<file path="src/rtl/cordic_multimode_if.sv">
// cordic_multimode_if: operand/result handshake bundle for cordic_multimode.
//   slave  modport (engine side): takes x_i/y_i/z_i/mode_i/in_valid_i/out_ready_i,
//                                 drives in_ready_o, x_o/y_o/z_o, sat_o, out_valid_o.
//   master modport (source/consumer side): the mirror image.
// Data are Q1.N_FRAC two's complement, W = N_FRAC+1 bits; z is in units of pi/2^N_FRAC.
interface cordic_multimode_if #(
  parameter int unsigned N_FRAC = 7
) ();
  logic signed [N_FRAC:0] x_i;
  logic signed [N_FRAC:0] y_i;
  logic signed [N_FRAC:0] z_i;
  logic                   mode_i;
  logic                   in_valid_i;
  logic                   in_ready_o;
  logic signed [N_FRAC:0] x_o;
  logic signed [N_FRAC:0] y_o;
  logic signed [N_FRAC:0] z_o;
  logic                   sat_o;
  logic                   out_valid_o;
  logic                   out_ready_i;

  modport slave (
    input  x_i, y_i, z_i, mode_i, in_valid_i, out_ready_i,
    output in_ready_o, x_o, y_o, z_o, sat_o, out_valid_o
  );

  modport master (
    output x_i, y_i, z_i, mode_i, in_valid_i, out_ready_i,
    input  in_ready_o, x_o, y_o, z_o, sat_o, out_valid_o
  );
endinterface

</file>
<file path="src/rtl/cordic_multimode.sv">
// cordic_multimode: iterative CORDIC engine, one micro-rotation per cycle through a
// single shared slice. Rotation mode (mode_i=0) drives z to 0, vectoring (mode_i=1)
// drives y to 0. Inputs are pre-rotated by pi when outside the convergence range.
// Results carry the uncompensated CORDIC gain and are clamped to the Q1.N_FRAC range.
// Ports:
//   clk_i  - clock, all state changes on the rising edge
//   rst_i  - synchronous active-high reset
//   bus    - cordic_multimode_if.slave: operand ready/valid in, result ready/valid out
module cordic_multimode #(
  parameter int unsigned N_FRAC     = 7,
  parameter int unsigned ITERATIONS = 6
) (
  input logic               clk_i,
  input logic               rst_i,
  cordic_multimode_if.slave bus
);

  localparam int unsigned W    = N_FRAC + 1;
  localparam int unsigned XW   = W + 2;
  localparam int unsigned CntW = (ITERATIONS > 1) ? $clog2(ITERATIONS) : 1;
  localparam logic [CntW-1:0] LastCnt = CntW'(ITERATIONS - 1);

  localparam logic signed [W-1:0]  OutHi = {1'b0, {N_FRAC{1'b1}}};
  localparam logic signed [W-1:0]  OutLo = {1'b1, {N_FRAC{1'b0}}};
  localparam logic signed [XW-1:0] SatHi = {2'b00, OutHi};
  localparam logic signed [XW-1:0] SatLo = {2'b11, OutLo};

  // floor(2^N_FRAC * atan(2^-i) / pi), evaluated at elaboration only.
  function automatic logic signed [W-1:0] angle_at(input int unsigned i);
    real a;
    a = $atan(1.0 / (2.0 ** i)) / 3.141592653589793;
    return W'($rtoi($floor(a * (2.0 ** N_FRAC))));
  endfunction

  logic signed [W-1:0] angle_tab [2**CntW];

  for (genvar g = 0; g < 2**CntW; g++) begin : g_angle
    localparam logic signed [W-1:0] Angle = angle_at(g);
    assign angle_tab[g] = Angle;
  end

  typedef enum logic [1:0] {StIdle, StCalc, StDone} state_e;

  state_e               state_q;
  logic [CntW-1:0]      count_q;
  logic                 mode_q;
  logic signed [XW-1:0] x_q, y_q;
  logic signed [W-1:0]  z_q;
  logic signed [W-1:0]  xo_q, yo_q, zo_q;
  logic                 sat_q;

  // Pre-rotation by pi brings any input angle into the +-pi/2 convergence range.
  logic                 flip;
  logic signed [XW-1:0] x_ext, y_ext, x_pre, y_pre;
  logic signed [W-1:0]  z_pre;

  always_comb begin
    x_ext = {{2{bus.x_i[W-1]}}, bus.x_i};
    y_ext = {{2{bus.y_i[W-1]}}, bus.y_i};
    flip  = bus.mode_i ? bus.x_i[W-1] : (bus.z_i[W-1] ^ bus.z_i[W-2]);
    x_pre = flip ? -x_ext : x_ext;
    y_pre = flip ? -y_ext : y_ext;
    z_pre = flip ? {~bus.z_i[W-1], bus.z_i[W-2:0]} : bus.z_i;
  end

  // Shared micro-rotation slice for iteration count_q.
  logic                 d_pos;
  logic signed [XW-1:0] x_sh, y_sh, x_nx, y_nx;
  logic signed [W-1:0]  z_nx;
  logic signed [W-1:0]  x_cl, y_cl;
  logic                 x_clip, y_clip;

  always_comb begin
    x_sh  = x_q >>> count_q;
    y_sh  = y_q >>> count_q;
    d_pos = mode_q ? y_q[XW-1] : ~z_q[W-1];
    if (d_pos) begin
      x_nx = x_q - y_sh;
      y_nx = y_q + x_sh;
      z_nx = z_q - angle_tab[count_q];
    end else begin
      x_nx = x_q + y_sh;
      y_nx = y_q - x_sh;
      z_nx = z_q + angle_tab[count_q];
    end

    x_clip = 1'b1;
    if (x_nx > SatHi) begin
      x_cl = OutHi;
    end else if (x_nx < SatLo) begin
      x_cl = OutLo;
    end else begin
      x_cl   = x_nx[W-1:0];
      x_clip = 1'b0;
    end

    y_clip = 1'b1;
    if (y_nx > SatHi) begin
      y_cl = OutHi;
    end else if (y_nx < SatLo) begin
      y_cl = OutLo;
    end else begin
      y_cl   = y_nx[W-1:0];
      y_clip = 1'b0;
    end
  end

  always_ff @(posedge clk_i) begin
    if (rst_i) begin
      state_q <= StIdle;
      count_q <= '0;
      mode_q  <= 1'b0;
      x_q     <= '0;
      y_q     <= '0;
      z_q     <= '0;
      xo_q    <= '0;
      yo_q    <= '0;
      zo_q    <= '0;
      sat_q   <= 1'b0;
    end else begin
      case (state_q)
        StIdle: begin
          if (bus.in_valid_i) begin
            x_q     <= x_pre;
            y_q     <= y_pre;
            z_q     <= z_pre;
            mode_q  <= bus.mode_i;
            count_q <= '0;
            state_q <= StCalc;
          end
        end
        StCalc: begin
          x_q     <= x_nx;
          y_q     <= y_nx;
          z_q     <= z_nx;
          count_q <= count_q + CntW'(1);
          if (count_q == LastCnt) begin
            xo_q    <= x_cl;
            yo_q    <= y_cl;
            zo_q    <= z_nx;
            sat_q   <= x_clip | y_clip;
            state_q <= StDone;
          end
        end
        StDone: begin
          if (bus.out_ready_i) begin
            state_q <= StIdle;
          end
        end
        default: state_q <= StIdle;
      endcase
    end
  end

  // Handshake outputs decode registered state only; no input-to-output paths.
  assign bus.in_ready_o  = (state_q == StIdle);
  assign bus.out_valid_o = (state_q == StDone);
  assign bus.x_o         = xo_q;
  assign bus.y_o         = yo_q;
  assign bus.z_o         = zo_q;
  assign bus.sat_o       = sat_q;

endmodule

</file>
<file path="src/flat_wrapper.sv">
// flat-port wrapper written by rule: the top's interface ports become plain ports
module cordic_multimode_flat 
#(
  parameter int unsigned N_FRAC     = 7,
  parameter int unsigned ITERATIONS = 6
)
  (clk_i, rst_i, bus_x_i, bus_y_i, bus_z_i, bus_mode_i, bus_in_valid_i, bus_out_ready_i, bus_in_ready_o, bus_x_o, bus_y_o, bus_z_o, bus_sat_o, bus_out_valid_o);
  cordic_multimode_if #(.N_FRAC(N_FRAC)) bus_i ();
  input logic clk_i;
  input logic rst_i;
  input wire logic [$bits(bus_i.x_i)-1:0] bus_x_i;
  input wire logic [$bits(bus_i.y_i)-1:0] bus_y_i;
  input wire logic [$bits(bus_i.z_i)-1:0] bus_z_i;
  input wire logic [$bits(bus_i.mode_i)-1:0] bus_mode_i;
  input wire logic [$bits(bus_i.in_valid_i)-1:0] bus_in_valid_i;
  input wire logic [$bits(bus_i.out_ready_i)-1:0] bus_out_ready_i;
  output wire logic [$bits(bus_i.in_ready_o)-1:0] bus_in_ready_o;
  output wire logic [$bits(bus_i.x_o)-1:0] bus_x_o;
  output wire logic [$bits(bus_i.y_o)-1:0] bus_y_o;
  output wire logic [$bits(bus_i.z_o)-1:0] bus_z_o;
  output wire logic [$bits(bus_i.sat_o)-1:0] bus_sat_o;
  output wire logic [$bits(bus_i.out_valid_o)-1:0] bus_out_valid_o;
  assign bus_i.x_i = bus_x_i;
  assign bus_i.y_i = bus_y_i;
  assign bus_i.z_i = bus_z_i;
  assign bus_i.mode_i = bus_mode_i;
  assign bus_i.in_valid_i = bus_in_valid_i;
  assign bus_i.out_ready_i = bus_out_ready_i;
  assign bus_in_ready_o = bus_i.in_ready_o;
  assign bus_x_o = bus_i.x_o;
  assign bus_y_o = bus_i.y_o;
  assign bus_z_o = bus_i.z_o;
  assign bus_sat_o = bus_i.sat_o;
  assign bus_out_valid_o = bus_i.out_valid_o;
  cordic_multimode #(.N_FRAC(N_FRAC), .ITERATIONS(ITERATIONS)) u_core (.clk_i(clk_i), .rst_i(rst_i), .bus(bus_i));
endmodule
</file>
<file path="config.mk">
export PLATFORM = asap7
export DESIGN_NAME = cordic_multimode_flat
export DESIGN_NICKNAME = d
export VERILOG_FILES = /design/src/rtl/cordic_multimode_if.sv /design/src/rtl/cordic_multimode.sv /design/src/flat_wrapper.sv
export SDC_FILE = /design/constraint.sdc
export NUM_CORES = 1
export LEC_CHECK = 0
export ABC_AREA = 1
export BUFFER_PORTS_ARGS = -buffer_cell BUFx2_ASAP7_75t_R
export CAP_MARGIN = 30
export CORE_ASPECT_RATIO = 0.75
export CORE_MARGIN = 1.5
export CORE_UTILIZATION = 60
export CORNER = BC
export CTS_BUF_LIST = BUFx8_ASAP7_75t_R
export CTS_CLUSTER_SIZE = 8
export DETAILED_ROUTE_END_ITERATION = 8
export PLACE_DENSITY = 0.81
export SYNTH_ARGS = -nofsm -noshare
export SYNTH_HDL_FRONTEND = slang
export SYNTH_SLANG_ARGS = --single-unit
</file>
<file path="constraint.sdc">
# times in ps, capacitances in fF
create_clock -name clk_i -period 680 [get_ports clk_i]
set_clock_uncertainty 20 [all_clocks]
set_input_delay 34 -clock clk_i [delete_from_list [all_inputs] [get_ports clk_i]]
set_output_delay 34 -clock clk_i [all_outputs]
set_load 2 [all_outputs]
</file>
== After elaboration in Yosys (flattened, before gate mapping) ==
Memory sizes are Yosys's and may differ from the RTL's.
Cells that the tools add are included.
Storage, ports and cells
  output and inout port bits: 27
  logic and storage cells: 74
  memories kept: 1
  memory bits (read-only): 64
  flip-flop bits (word level): 59
Operators by class
  reduce and logical (&&, ||, !) cells: 6
  equality and inequality tests: 6
  muxes and demuxes: 30
  $lt $le $gt $ge: 5
  bitwise logic cells: 5
  shift operators: 2
  add/sub/neg operators: 9
Memory list
  (no name shown): words 8, bits a word 8, rd ports 1, clocked after memory_dff 0, wr ports 0, RTL line cordic_multimode.sv:84  | z_nx = z_q + angle_tab[count_q];
Operators by type and width (count)
  $mux 8: 9
  $mux 10: 6
  $pmux 10 s2: 2
  $add 10x10->10: 2
  $gt 10x8->1 const B: 2
  $lt 10x8->1 const B: 2
  $neg 8->10: 2
  $sshr 10x3->10: 2
  $sub 10x10->10: 2
  $pmux 8 s2: 1
  $add 8x8->8: 1
  $sub 8x8->8: 1
  $mux 1: 6
  $mux 2: 3
  $pmux 2 s3: 1
  $pmux 3 s2: 1
  $reduce_and 2->1: 3
  $ge 4x4->1 const B: 1
  $ne 2x2->1 const B: 2
  $not 3->4: 1
  $add 3x1->3 const B: 1
  $eq 3x3->1 const B: 1
  $mux 3: 1
  $reduce_and 3->1: 1
  other kinds (8): 9

== Depth between registers and ports, before layout ==
Gate-level depths: netlist of the first run.
  depth after elaboration: 7
  gate-level depth with buffers: 23
  gate-level depth less buffers: 21

== Least setup slack after synthesis of the first run ==
OpenSTA, ideal clock, no wires.
  path kind: reg-to-reg
  start: register u_core.count_q[2]
  end: register u_core.z_q[7]
  arrival time: 412.2 ps
  period minus slack after synthesis: 447.2 ps
  data required time: 645.0 ps
  setup slack: 232.8 ps
  stages on the path, launching flop included: 20
  buffers on the path: 3
  cell sequence: DFFHQNx1 -> BUFx6f -> INVx2 -> BUFx3 -> BUFx2 -> AND3x1 -> NOR2x1 -> INVx1 -> NAND2x1 -> FAx1 -> INVx1 -> FAx1 -> FAx1 -> FAx1 -> FAx1 -> FAx1 -> XOR2x2 -> XOR2x2 -> AO21x1 -> AOI21x1
Between the ends
  word-level cells in the longest chain between the ends: 7
RTL lines
  start: declaration: RTL line cordic_multimode.sv:45  | logic [CntW-1:0] count_q;
  start signal: assignment: RTL line cordic_multimode.sv:136  | count_q <= count_q + CntW'(1);
  $not 3->4 (not written as such) *: RTL line cordic_multimode.sv:80, cordic_multimode.sv:84
  $mem_v2 8x8 *
  $mux 8 (not written as such) * (2 in series): RTL line cordic_multimode.sv:84
  $add 8x8->8 or $sub 8x8->8 (tied branches): RTL line cordic_multimode.sv:84, cordic_multimode.sv:80
  $mux 8 *: RTL line cordic_multimode.sv:77  | if (d_pos) begin
  $pmux 8 s2 *: RTL line cordic_multimode.sv:121  | case (state_q)
  end signal: assignment: RTL line cordic_multimode.sv:126  | z_q <= z_pre;
  end signal: assignment: RTL line cordic_multimode.sv:135  | z_q <= z_nx;
  end: declaration: RTL line cordic_multimode.sv:48  | logic signed [W-1:0] z_q;
Mark *: on every way between the ends. The rest lies on a longest branch, timed or not. The select of a mux whose other input is x is not followed.
A chain may end at the register's enable or synchronous reset.

== Final worst setup path of the first run ==
  start: register u_core.y_q[9]
  end: register u_core.sat_q (netlist: u_core.bus.sat_o)
Between the ends
  word-level cells in the longest chain between the ends: 7
RTL lines
  start: declaration: RTL line cordic_multimode.sv:47  | logic signed [XW-1:0] x_q, y_q;
  start signal: assignment: RTL line cordic_multimode.sv:125  | y_q <= y_pre;
  start signal: assignment: RTL line cordic_multimode.sv:134  | y_q <= y_nx;
  $sshr 10x3->10: RTL line cordic_multimode.sv:75  | y_sh = y_q >>> count_q;
  $add 10x10->10 or $sub 10x10->10 (tied branches): RTL line cordic_multimode.sv:82, cordic_multimode.sv:78
  $mux 10: RTL line cordic_multimode.sv:77
  $lt 10x8->1: RTL line cordic_multimode.sv:90  | end else if (x_nx < SatLo) begin
  $mux 1: RTL line cordic_multimode.sv:90
  $mux 1: RTL line cordic_multimode.sv:88  | if (x_nx > SatHi) begin
  $or 1x1->1 *: RTL line cordic_multimode.sv:141  | sat_q <= x_clip | y_clip;
  end signal: assignment: RTL line cordic_multimode.sv:141
  end: declaration: RTL line cordic_multimode.sv:50  | logic sat_q;
Mark *: on every way between the ends. The rest lies on a longest branch, timed or not.

==> impl_results.md, run 1 <==
* Outcome: finished, violations left
* Violated checks: negative hold slack
* Core area at 168 µm²
* Busiest grt layer: M2
* Reg2reg path depth at 18
* Die W at 18.2 µm
* Setup ws final at 151 ps
* Crit-path max FO at 22
* Vias per std cell at 7.40
* I/O pin count at 56
* Least-Margin Pin Slew at 181 ps
* Latest clock arrival within the worst-skew pair at roughly 42 ps
* Antenna viol nets, final at 0
* Iteration-0 DRC Markers at 127
* Final instance area at 108 µm²
* Height of the die at 14.4 µm
* Crit path time final at 529 ps
* Num CTS Buffers at 9
* Flops & latches, synth at 59
* Hold slack at -1.38 ps
* Critical Path Start Type: flip-flop
* Layout cell share with drive strength beyond 1 at 0.259
* Relative slew slack at 0.434
* Reg2Reg Capture Point: u_core.bus.sat_o
* DP Wirelength at 1.73 mm
* Tot Pwr at 847 µW
* Hold Path End: u_core.z_q[6]
* Total wire length at around 2.2 mm
* MaxCap Viol Count at 0
* M4 Use GR at 0.0265
* TritonRoute pass-1 iters at 4
* Yosys cell types at 35
* Post-synthesis sequential area ratio at 0.165
* Dpl ws at about 160 ps
* R2R Setup Slk at 151 ps
* Worst Hold Path Cells at 4
* Area Growth Syn to Fin at 3.89%
* Initial Util at 0.620
* Dpl cell area at 106 µm²
* RSZ-0062 raised after global routing: false
* Number of global-route vias before repair at 6,881
* Sw frac at 0.494
* Worst Path Arrival at about 540 ps
* Hold Path Class: input pin to flip-flop
* H-Tree Depth at 3
* Pleak at 68.8 nW
* Fin nets at 996
* Clock-pin slew on the worst setup and hold paths at 13 ps
* Post-synthesis cell area at 104 µm²
* R2R Path Start: u_core.y_q[9]
* Fmax at 1890 MHz
* Placed Instances at 1,026
* Sequential power share at 0.197
* Clock power share at 0.147
* CP Capture Type: flip-flop
* Slew Limit Fails at 0
* ANT cells at 0
* Fin. Hold Viols at 1
* Final setup violation count at 0
* DRC Markers at 0
* Fin Setup TNS at 0 ps
* Routability Congestion at 0.583
* Fill count at 910
* I/O Buffers at 55
* Hold_sp: bus_z_i[6]
* Root cell of the clock tree: BUFx8
* Maximum clock path buffer count at 2
* Post-synthesis area per instance at 0.111 µm²
* Die area at about 260 µm²
* Commonest non-fill, non-tap cell in the layout: INVx1
* Sink Count at 59
* Pin count of the biggest net entering global routing at 38
* Via count at 7,734
* Pint at 428 µW
* Most frequent cells in the layout: INVx1, NAND2x1, AOI21x1
* Combinational share of power at 0.656
* Grt ovf at 0
* CTS tree: built
* Setup Crit Path Kind: flip-flop to flip-flop
* GR Util M3 at 0.191
* First-pass GRT wire length at approximately 3.5 mm
* Pwr dens at 7830 nW/µm²
* Synthesis Warnings at 1
* Synth Net Count at 973
* Final Cycle Share at 0.778
* Postcts setup bufs at 0
* WP data required at 690 ps
* GRT M2 Usage at 0.258
* Cells after synthesis at a little over 900
* DR WL/cell at 2.08 µm
* Sw power at 418 µW
* Row Count at 41
* Non-filler cells, final at 1,045
* Peak supply drop at 2850 µV
* GRT Total Usage at 0.101
-- power groups by stage --
| stage | logic (mW) | clock network (mW) | registers, mW |
|---|---|---|---|
| final | 0.555 | 0.125 | 0.167 |
| after global routing | 0.578 | 0.129 | 0.167 |
| after CTS | 0.553 | 0.125 | 0.166 |
| after detailed placement | 0.551 | 0 | 0.170 |
| after global placement | 0.547 | 0 | 0.170 |
| after floorplan | 0.522 | 0 | 0.158 |
-- worst max-delay path by stage --
stage	start	to	cells after the start
5_1_grt	u_core.y_q[9]	u_core.bus.sat_o	18
4_1_cts	u_core.y_q[9]	u_core.bus.sat_o	18
2_1_floorplan	u_core.count_q[2]	u_core.z_q[7]	19
3_5_place_dp	u_core.y_q[9]	u_core.bus.sat_o	18
6_report	u_core.y_q[9]	u_core.bus.sat_o	18
3_3_place_gp	u_core.y_q[9]	u_core.bus.sat_o	18
-- layer usage --
metal / vias to the layer above / routed length (µm)
M7: - / 0
M6: 0 / 0
M5: 0 / 45
M4: 45 / 236
M3: 468 / 1010
M2: 4182 / 881
M1: 3039 / -
-- state kept, by name (all words and copies together) (netlist names) --
register          count
u_core.x_q           10
u_core.y_q           10
u_core.bus.x_o        8
u_core.bus.y_o        8
u_core.bus.z_o        8
u_core.z_q            8
u_core.count_q        3
u_core.state_q        2
u_core.bus.sat_o      1
u_core.mode_q         1
-- critical path: stages, from the launching register on --
cell and delay (ps):
DFFHQNx1 63, NOR2x1 13, AO21x1 61, INVx2 74, OAI21x1 31, XOR2x2 31
FAx1 17, INVx1 19, FAx1 46, NAND3x1 12, AOI21x1 15, AOI21x1 12
OAI21x1 11, NAND2x1 14, NAND2x2 14, OAI21x1 21, NAND2x1 14, NOR2x1 12
AOI21x1 9
-- cell families (layout without fill, tap and decap cells) --
logic type | after synthesis | in the layout | share of synthesized area
AOI/OAI and AO/OA | 336 | 336 | 0.354
and+or+nand+nor | 297 | 297 | 0.282
buffers and inverters | 190 | 218 | 0.113
DFF | 59 | 59 | 0.165
xor gates and xnor gates | 43 | 43 | 0.0665
adders and majority gates | 10 | 10 | 0.0189
-- metrics by stage --
stage          utilization  hold WS [ps]
5_1_grt              0.644         0.251
2_1_floorplan            -          20.3
4_1_cts              0.643        0.0181
6_report             0.644         -1.38
3_5_place_dp         0.630          25.3
3_3_place_gp         0.630          25.4
-- Yosys cell counts, drive strengths merged --
master	number	area, µm²
OA211	11	1.28
AOI221	4	0.816
OR5	1	0.117
OA31	1	0.219
NOR3	6	0.962
OA21	46	4.69
OAI21	92	10.7
AND2	20	1.87
XOR2	34	5.48
NAND2	124	11.6
BUF	52	5.22
XNOR2	9	1.44
FA	9	1.84
MAJ	1	0.131
AND3	11	0.962
AOI21	109	12.7
NOR2	120	11.8
OR4	4	0.408
DFFHQN	59	17.2
AO21	73	6.39
OR2	1	0.0875
INV	138	6.53
NAND3	10	1.60
-- repair_timing --
action	CTS	global route
endpoints found under the setup margin	0	0
resized for setup	0	0
endpoints found under the hold margin	2	1
hold buffers	2	1
-- layout make-up --
type                       instances  area, µm²  area share
sequential                        59       17.2       0.159
clock inverter                     6      0.379     0.00351
timing repair buffer              64       4.75      0.0440
inverter                         138       6.53      0.0604
clock buffer                      10       1.75      0.0162
tap                               82       2.39      0.0221
multi-input combinational        686       75.1       0.695
No activity file was read; power rests on OpenSTA's default activity.
==> run 2, diff against run 1 <==
ABC_AREA = 0   (was 1)
CORE_UTILIZATION = 57   (was 60)
clock period = 486 ps   (was 680 ps; I/O delays follow)
==> impl_results.md, run 2 <==
* Final setup violation count at 0 (unchanged)
* Height of the die at 14.1 µm (-2.3%)
* Routability Congestion at 0.617 (+5.7%)
* GR Util M3 at 0.213 (+0.0224)
* Slowest stage cell, crit path: DFFHQNx1
* Via count at 7,888 (+2.0%)
* Area contributors post-synth: DFFHQNx1, NAND2x1, XNOR2x2
* Area Growth Syn to Fin at 10.6%
* Dpl cell area at 99.2 µm² (-6.2%)
* MaxCap Viol Count at 0 (unchanged)
* Clock-pin slew on the worst setup and hold paths at 12 ps (about the same)
* DR WL/cell at 2.44 µm (+17%)
* Synth top cells by count: NAND2x1, INVx1, OA211x2, DFFHQNx1, AO21x1
* Outcome: finished, final reports clean
* DRC Markers at 0 (unchanged)
* Crit path time final at 480 ps (-49.3 ps)
* Root cell of the clock tree: BUFx8
* Die W at 17.8 µm (-2.4%)
* Largest registers: u_core.x_q x10, u_core.y_q x10
* Pleak at 69.3 nW (+0.75%)
* Most common cell in the netlist: NAND2x1
* Post-synth top area share at 0.185 (+0.0193)
* Synth Net Count at 807 (-17%)
* Post-synthesis area per instance at 0.121 µm² (+8.9%)
* Layout cell share with drive strength beyond 1 at 0.443 (+0.184)
* Fill count at 788 (-13%)
* Non-filler cells, final at 927 (-11%)
* Pwr dens at 12,400 nW/µm² (+58%)
* ANT cells at 0 (unchanged)
* Setup Crit Path Kind: flip-flop to flip-flop
* Placed Instances at 895 (-13%)
* Yosys cell types at 47 (+34%)
* Fmax at 2090 MHz (+10%)
* First-pass GRT wire length at 3.51 mm (+1.4%)
* Busiest grt layer: M2
* Total wire length at 2.26 mm (+4.0%)
* Buf+Inv Stages, Crit Path at 3 (+1)
* Antenna viol nets, final at 0 (unchanged)
* Family with the most delay on the worst path: compound AO/OA/AOI/OAI gates
* Crit-path max FO at 9 (-59%)
* Dpl ws at 3.01 ps (-158 ps)
* Worst path max stage delay at 38 ps (-36 ps)
* I/O Buffers at 55 (unchanged)
* Most frequent cells in the layout: NAND2x1, BUFx2, INVx1
* Fin nets at 881 (-12%)
* M4 Use GR at 0.0295 (+0.00306)
* DP Wirelength at 1.75 mm (+1.1%)
* Flops & latches, synth at 59 (unchanged)
* Grt ovf at 0 (unchanged)
* Hold slack at 3.36 ps (+4.75 ps)
* Ys async rst share at 0 (unchanged)
* GRT M2 Usage at 0.259 (+0.000667)
* R2R Path Start: u_core.count_q[1]
* Leading area contributor after synthesis: DFFHQNx1
* Post-synthesis cell area at 93.2 µm² (-10%)
* Final design utilization at 0.648 (+0.00384)
* Fin Setup TNS at 0 ps (unchanged)
* Maximum clock path buffer count at 2 (unchanged)
* Critical Path Start Type: flip-flop
* Core area at 159 µm² (-5.2%)
* Synthesis Warnings at 1 (unchanged)
* Cells after synthesis at 769 (-18%)
* Least-Margin Pin Slew at 152 ps (-28.9 ps)
* RSZ-0062 raised after global routing: true
* TritonRoute pass-1 iters at 4 (unchanged)
* CP startpoint: u_core.count_q[1]
* Peak supply drop at 4940 µV (+73%)
* Iteration-0 DRC Markers at 190 (+50%)
* Num CTS Buffers at 9 (unchanged)
* Tot Pwr at 1.28 mW (+51%)
* CTS tree: built
* CP Capture Type: flip-flop
* Pin count of the biggest net entering global routing at 36 (-5.3%)
* Die area at 250 µm² (-4.7%)
* Hold Path Class: input pin to flip-flop
* Vias per std cell at 8.51 (+15%)
* H-Tree Depth at 3 (unchanged)
* Number of global-route vias before repair at 6,834 (-0.68%)
* Relative slew slack at 0.524 (+0.0905)
* Final instance area at 103 µm² (-4.7%)
* Slew Limit Fails at 0 (unchanged)
* Most used DFF post-synth: DFFHQNx1
* Sink Count at 59 (unchanged)
* Initial Util at 0.585 (-0.0342)
* CP cell instances: BUFx6f -> AND2x4 -> OA211x2 -> AO21x1 -> OA21x2 -> XNOR2x2 -> FAx1 -> INVx1 -> FAx1 -> AO21x1 -> OA21x2 -> AO33x2 -> MAJx2 -> MAJx2 -> AO221x1 -> AO21x1 -> AO32x1 -> BUFx6f -> OAI21x1 -> OA21x2
* Latest clock arrival within the worst-skew pair at 41 ps (about the same)
* GRT Total Usage at 0.107 (+0.00569)
* Hold_sp: bus_z_i[0]
* Commonest non-fill, non-tap cell in the layout: NAND2x1
* I/O pin count at 56 (unchanged)
* Final Cycle Share at 0.987 (+0.209)
* Post-synthesis sequential area ratio at 0.185 (+0.0193)
* Row Count at 40 (-2.4%)
* Fin. Hold Viols at 0 (-1)
* WP data required at 500 ps (-190 ps)
* Worst Path Arrival at 493 ps (-45 ps)
* Setup ws final at 6.47 ps (-145 ps)
==> run 2: cell count changes in the layout (fill, tap and decap cells not counted), sizes merged, moves of 20 or more <==
| cell | delta |
|---|---|
| AO21 | -23 |
| BUF | +56 |
| NAND2 | -36 |
| AOI21 | -87 |
| AOI211 | +22 |
| OR3 | +25 |
| AND2 | +20 |
| XNOR2 | +37 |
| NOR2 | -98 |
| OAI21 | -75 |
| XOR2 | -22 |
| INV | -74 |
| OA211 | +52 |
==> run 2: layer usage <==
metal | share of wire | wire, µm
M2 | 0.37 | 835
M3 | 0.48 | 1090
M4 | 0.13 | 302
M5 | 0.016 | 37
M6 | 0 | 0
M7 | 0 | 0
==> run 2: worst register-to-register path, stage delays in order, from the launching register on <==
cell,delay [ps]
DFFHQNx1,38
BUFx6f,19
AND2x4,21
OA211x2,26
AO21x1,19
OA21x2,20
XNOR2x2,22
FAx1,16
INVx1,14
FAx1,23
AO21x1,24
OA21x2,18
AO33x2,30
MAJx2,23
MAJx2,22
AO221x1,27
AO21x1,20
AO32x1,28
BUFx6f,18
OAI21x1,7
OA21x2,17
==> run 2: logic make-up after synthesis <==
| family | share of synthesized area |
|---|---|
| XOR/XNOR | 0.0998 |
| adder cells (fa/ha/maj) | 0.0225 |
| AND/OR/NAND/NOR | 0.238 |
| buffers and inverters | 0.0817 |
| AO/OA/AOI/OAI | 0.373 |
| flip-flops | 0.185 |
==> run 2: worst paths after layout <==
kind                                     endpoint  slack, ps  cells after the start
worst min register to register  u_core.bus.y_o[3]         21                      1
worst max-delay path             u_core.bus.sat_o          6                     20
worst max register to register   u_core.bus.sat_o          6                     20
worst min-delay path                u_core.z_q[0]          3                      5
==> run 2: cell type report <==
type | count | area (µm²) | area share
sequential | 59 | 17.2 | 0.167
multi-input combinational | 588 | 68.5 | 0.664
tap | 80 | 2.33 | 0.0226
clock inverter | 4 | 0.306 | 0.00297
clock buffer | 11 | 1.92 | 0.0187
timing repair buffer | 119 | 9.96 | 0.0966
inverter | 66 | 2.92 | 0.0283
==> run 2: repair_timing <==
item | in CTS | in global routing
setup buffers | 0 | 2
hold buffers | 12 | 2
endpoints found under the hold margin | 9 | 2
gates resized for setup | 0 | 5
setup endpoints to repair | 0 | 14
==> run 2: power by group <==
part / total (mW) / leakage [nW] / switching [mW] / internal (mW)
clock network: 0.184 / 1.89 / 0.0779 / 0.106
logic: 0.868 / 57.8 / 0.441 / 0.427
registers: 0.225 / 9.58 / 0.0216 / 0.204
==> run 3, diff against run 2 <==
CORE_UTILIZATION = 55   (was 57)
PLACE_DENSITY = 0.8   (was 0.81)
==> impl_results.md, run 3 (synthesis results as in run 2) <==
* DRC Markers at 0 (unchanged)
* Root cell of the clock tree: BUFx8
* Peak supply drop at 5420 µV (+9.8%)
* WP data required at 501 ps (about the same)
* First-pass GRT wire length at 3.54 mm (+1.1%)
* Latest clock arrival within the worst-skew pair at 42 ps (about the same)
* Reg2Reg Capture Point: u_core.bus.sat_o
* Sink Count at 59 (unchanged)
* Height of the die at 14.3 µm (+1.4%)
* Relative slew slack at 0.539 (+0.0150)
* Fin. Hold Viols at 0 (unchanged)
* Number of global-route vias before repair at 6,830 (-0.059%)
* Vias per std cell at 8.41 (-1.2%)
* Total wire length at 2.28 mm (+0.62%)
* CTS tree: built
* Worst Path Arrival at 501 ps (+7 ps)
* DP Wirelength at 1.75 mm (about the same)
* Slowest stage cell, crit path: DFFHQNx1
* Family with the most delay on the worst path: compound AO/OA/AOI/OAI gates
* RSZ-0062 raised after global routing: true
* Row Count at 41 (+2.5%)
* TritonRoute pass-1 iters at 4 (unchanged)
* Dpl cell area at 99.6 µm² (+0.35%)
* Pwr dens at 12,400 nW/µm² (+0.47%)
* Largest registers: u_core.x_q x10, u_core.y_q x10
* I/O pin count at 56 (unchanged)
* Final setup violation count at 0 (unchanged)
* Slew Limit Fails at 0 (unchanged)
* Commonest non-fill, non-tap cell in the layout: NAND2x1
* Layout cell share with drive strength beyond 1 at 0.452 (+0.00970)
* I/O Buffers at 55 (unchanged)
* Dpl ws at -5.88 ps (-8.89 ps)
* ANT cells at 0 (unchanged)
* Pin count of the biggest net entering global routing at 36 (unchanged)
* Setup Crit Path Kind: flip-flop to flip-flop
* Cell mode on critical path: AO21x1
* Clock-pin slew on the worst setup and hold paths at 11 ps (about the same)
* Maximum clock path buffer count at 2 (unchanged)
* Num CTS Buffers at 9 (unchanged)
* CP cell instances: BUFx3 -> BUFx2 -> NOR2x1 -> AO21x1 -> AO22x1 -> OR2x2 -> AO21x1 -> NAND2x1 -> FAx1 -> AO21x1 -> OA21x2 -> AO33x2 -> MAJx2 -> MAJx2 -> AO221x1 -> AO21x1 -> AO32x1 -> BUFx6f -> OAI21x1 -> OA21x2
* Buf+Inv Stages, Crit Path at 3 (unchanged)
* R2R Path Start: u_core.count_q[1]
* Die W at 18.0 µm (+1.5%)
* Setup ws final at 0.0885 ps (-6.38 ps)
* Final instance area at 104 µm² (+1.3%)
* MaxCap Viol Count at 0 (unchanged)
* Via count at 7,940 (+0.66%)
* Worst path max stage delay at 46 ps (+8 ps)
* Fin nets at 895 (+1.6%)
* Hold_sp: bus_z_i[0]
* Final Cycle Share at 1.00 (+0.0131)
* Routability Congestion at 0.613 (-0.60%)
* Most frequent cells in the layout: NAND2x1, BUFx2, INVx1
* Core area at 166 µm² (+4.4%)
* R2R Setup Slk at 0.09 ps (-6 ps)
* Least-Margin Pin Slew at 147 ps (-4.79 ps)
* Reg2reg path depth at 20 (unchanged)
* Critical Path Start Type: flip-flop
* H-Tree Depth at 3 (unchanged)
* Crit path time final at 486 ps (+6.38 ps)
* Die area at 257 µm² (+2.9%)
* Initial Util at 0.561 (-0.0246)
* Worst Hold Path Cells at 5 (unchanged)
* Antenna viol nets, final at 0 (unchanged)
* CP Capture Type: flip-flop
* Hold Path End: u_core.z_q[0]
* Iteration-0 DRC Markers at 179 (-5.8%)
* Fmax at 2060 MHz (-1.3%)
* Outcome: finished, final reports clean
* Area Growth Syn to Fin at 12.0%
* Hold Path Class: input pin to flip-flop
* DR WL/cell at 2.41 µm (-1.2%)
* Crit-path max FO at 10 (+1)
* Grt ovf at 0 (unchanged)
* GRT Total Usage at 0.104 (-0.00261)
* Pleak at 70.8 nW (+2.2%)
[run 3: how the worst max path moves through the flow]
stage / startpoint / endpoint / slack [ps] / cells after the start
6_report: u_core.count_q[1] / u_core.bus.sat_o / 0.09 / 20
5_1_grt: u_core.count_q[1] / u_core.bus.x_o[4] / -10 / 20
4_1_cts: u_core.count_q[1] / u_core.bus.sat_o / 1 / 20
3_5_place_dp: u_core.count_q[1] / u_core.bus.sat_o / -6 / 20
3_3_place_gp: u_core.count_q[1] / u_core.bus.sat_o / 0.6 / 20
2_1_floorplan: u_core.count_q[1] / u_core.bus.x_o[1] / -7 / 20
[run 3: layout make-up]
cell class / instances / area (µm²)
inverters: 66 / 2.92
repair buffers: 133 / 11.2
flip-flops and latches: 59 / 17.2
fillers: 811 / 61.8
multi-input cells: 588 / 68.5
well taps: 82 / 2.39
clock inverters: 5 / 0.335
clock buffers: 11 / 1.92
[run 3: routing by layer]
layer / track usage / up-vias / wire length (µm)
M1: - / 2926 / -
M2: 0.262 / 4325 / 822
M6: 0 / 0 / 1
M4: 0.0282 / 60 / 320
M7: 0 / - / 0
M3: 0.203 / 627 / 1100
M5: 0.0120 / 2 / 32
[run 3: worst register-to-register path, stage by stage (launching register included)]
cell	delay (ps)
DFFHQNx1	46
BUFx3	18
BUFx2	24
NOR2x1	21
AO21x1	19
AO22x1	24
OR2x2	22
AO21x1	19
NAND2x1	13
FAx1	23
AO21x1	24
OA21x2	18
AO33x2	30
MAJx2	23
MAJx2	22
AO221x1	27
AO21x1	20
AO32x1	27
BUFx6f	18
OAI21x1	7
OA21x2	17
[run 3: through the flow]
step | cells | TNS (ps) | util | hold WS [ps] | power [mW]
global route | 944 | -61.2 | 0.628 | 3.41 | 1.33
finish | 944 | 0 | 0.628 | 2.04 | 1.30
global placement | 899 | 0 | 0.599 | 20.3 | 1.07
detailed placement | 899 | -13.0 | 0.599 | 20.2 | 1.09
floorplan | 769 | -13.9 | - | 10.3 | 0.970
CTS | 929 | 0 | 0.619 | 1.30 | 1.27
[run 3: power by group]
| part | switching [mW] | internal (mW) | total, mW |
|---|---|---|---|
| Sequential | 0.0217 | 0.204 | 0.226 |
| Clock | 0.0768 | 0.106 | 0.182 |
| Combinational | 0.447 | 0.444 | 0.892 |
[run 3: timing repair]
action | 4_1_cts | 5_1_grt
endpoints found under the hold margin | 10 | 1
resized for setup | 0 | 5
hold buffers | 14 | 1
setup endpoints to repair | 4 | 15
cloned | 0 | 1
setup buffers | 0 | 12
pin swaps | 1 | 15
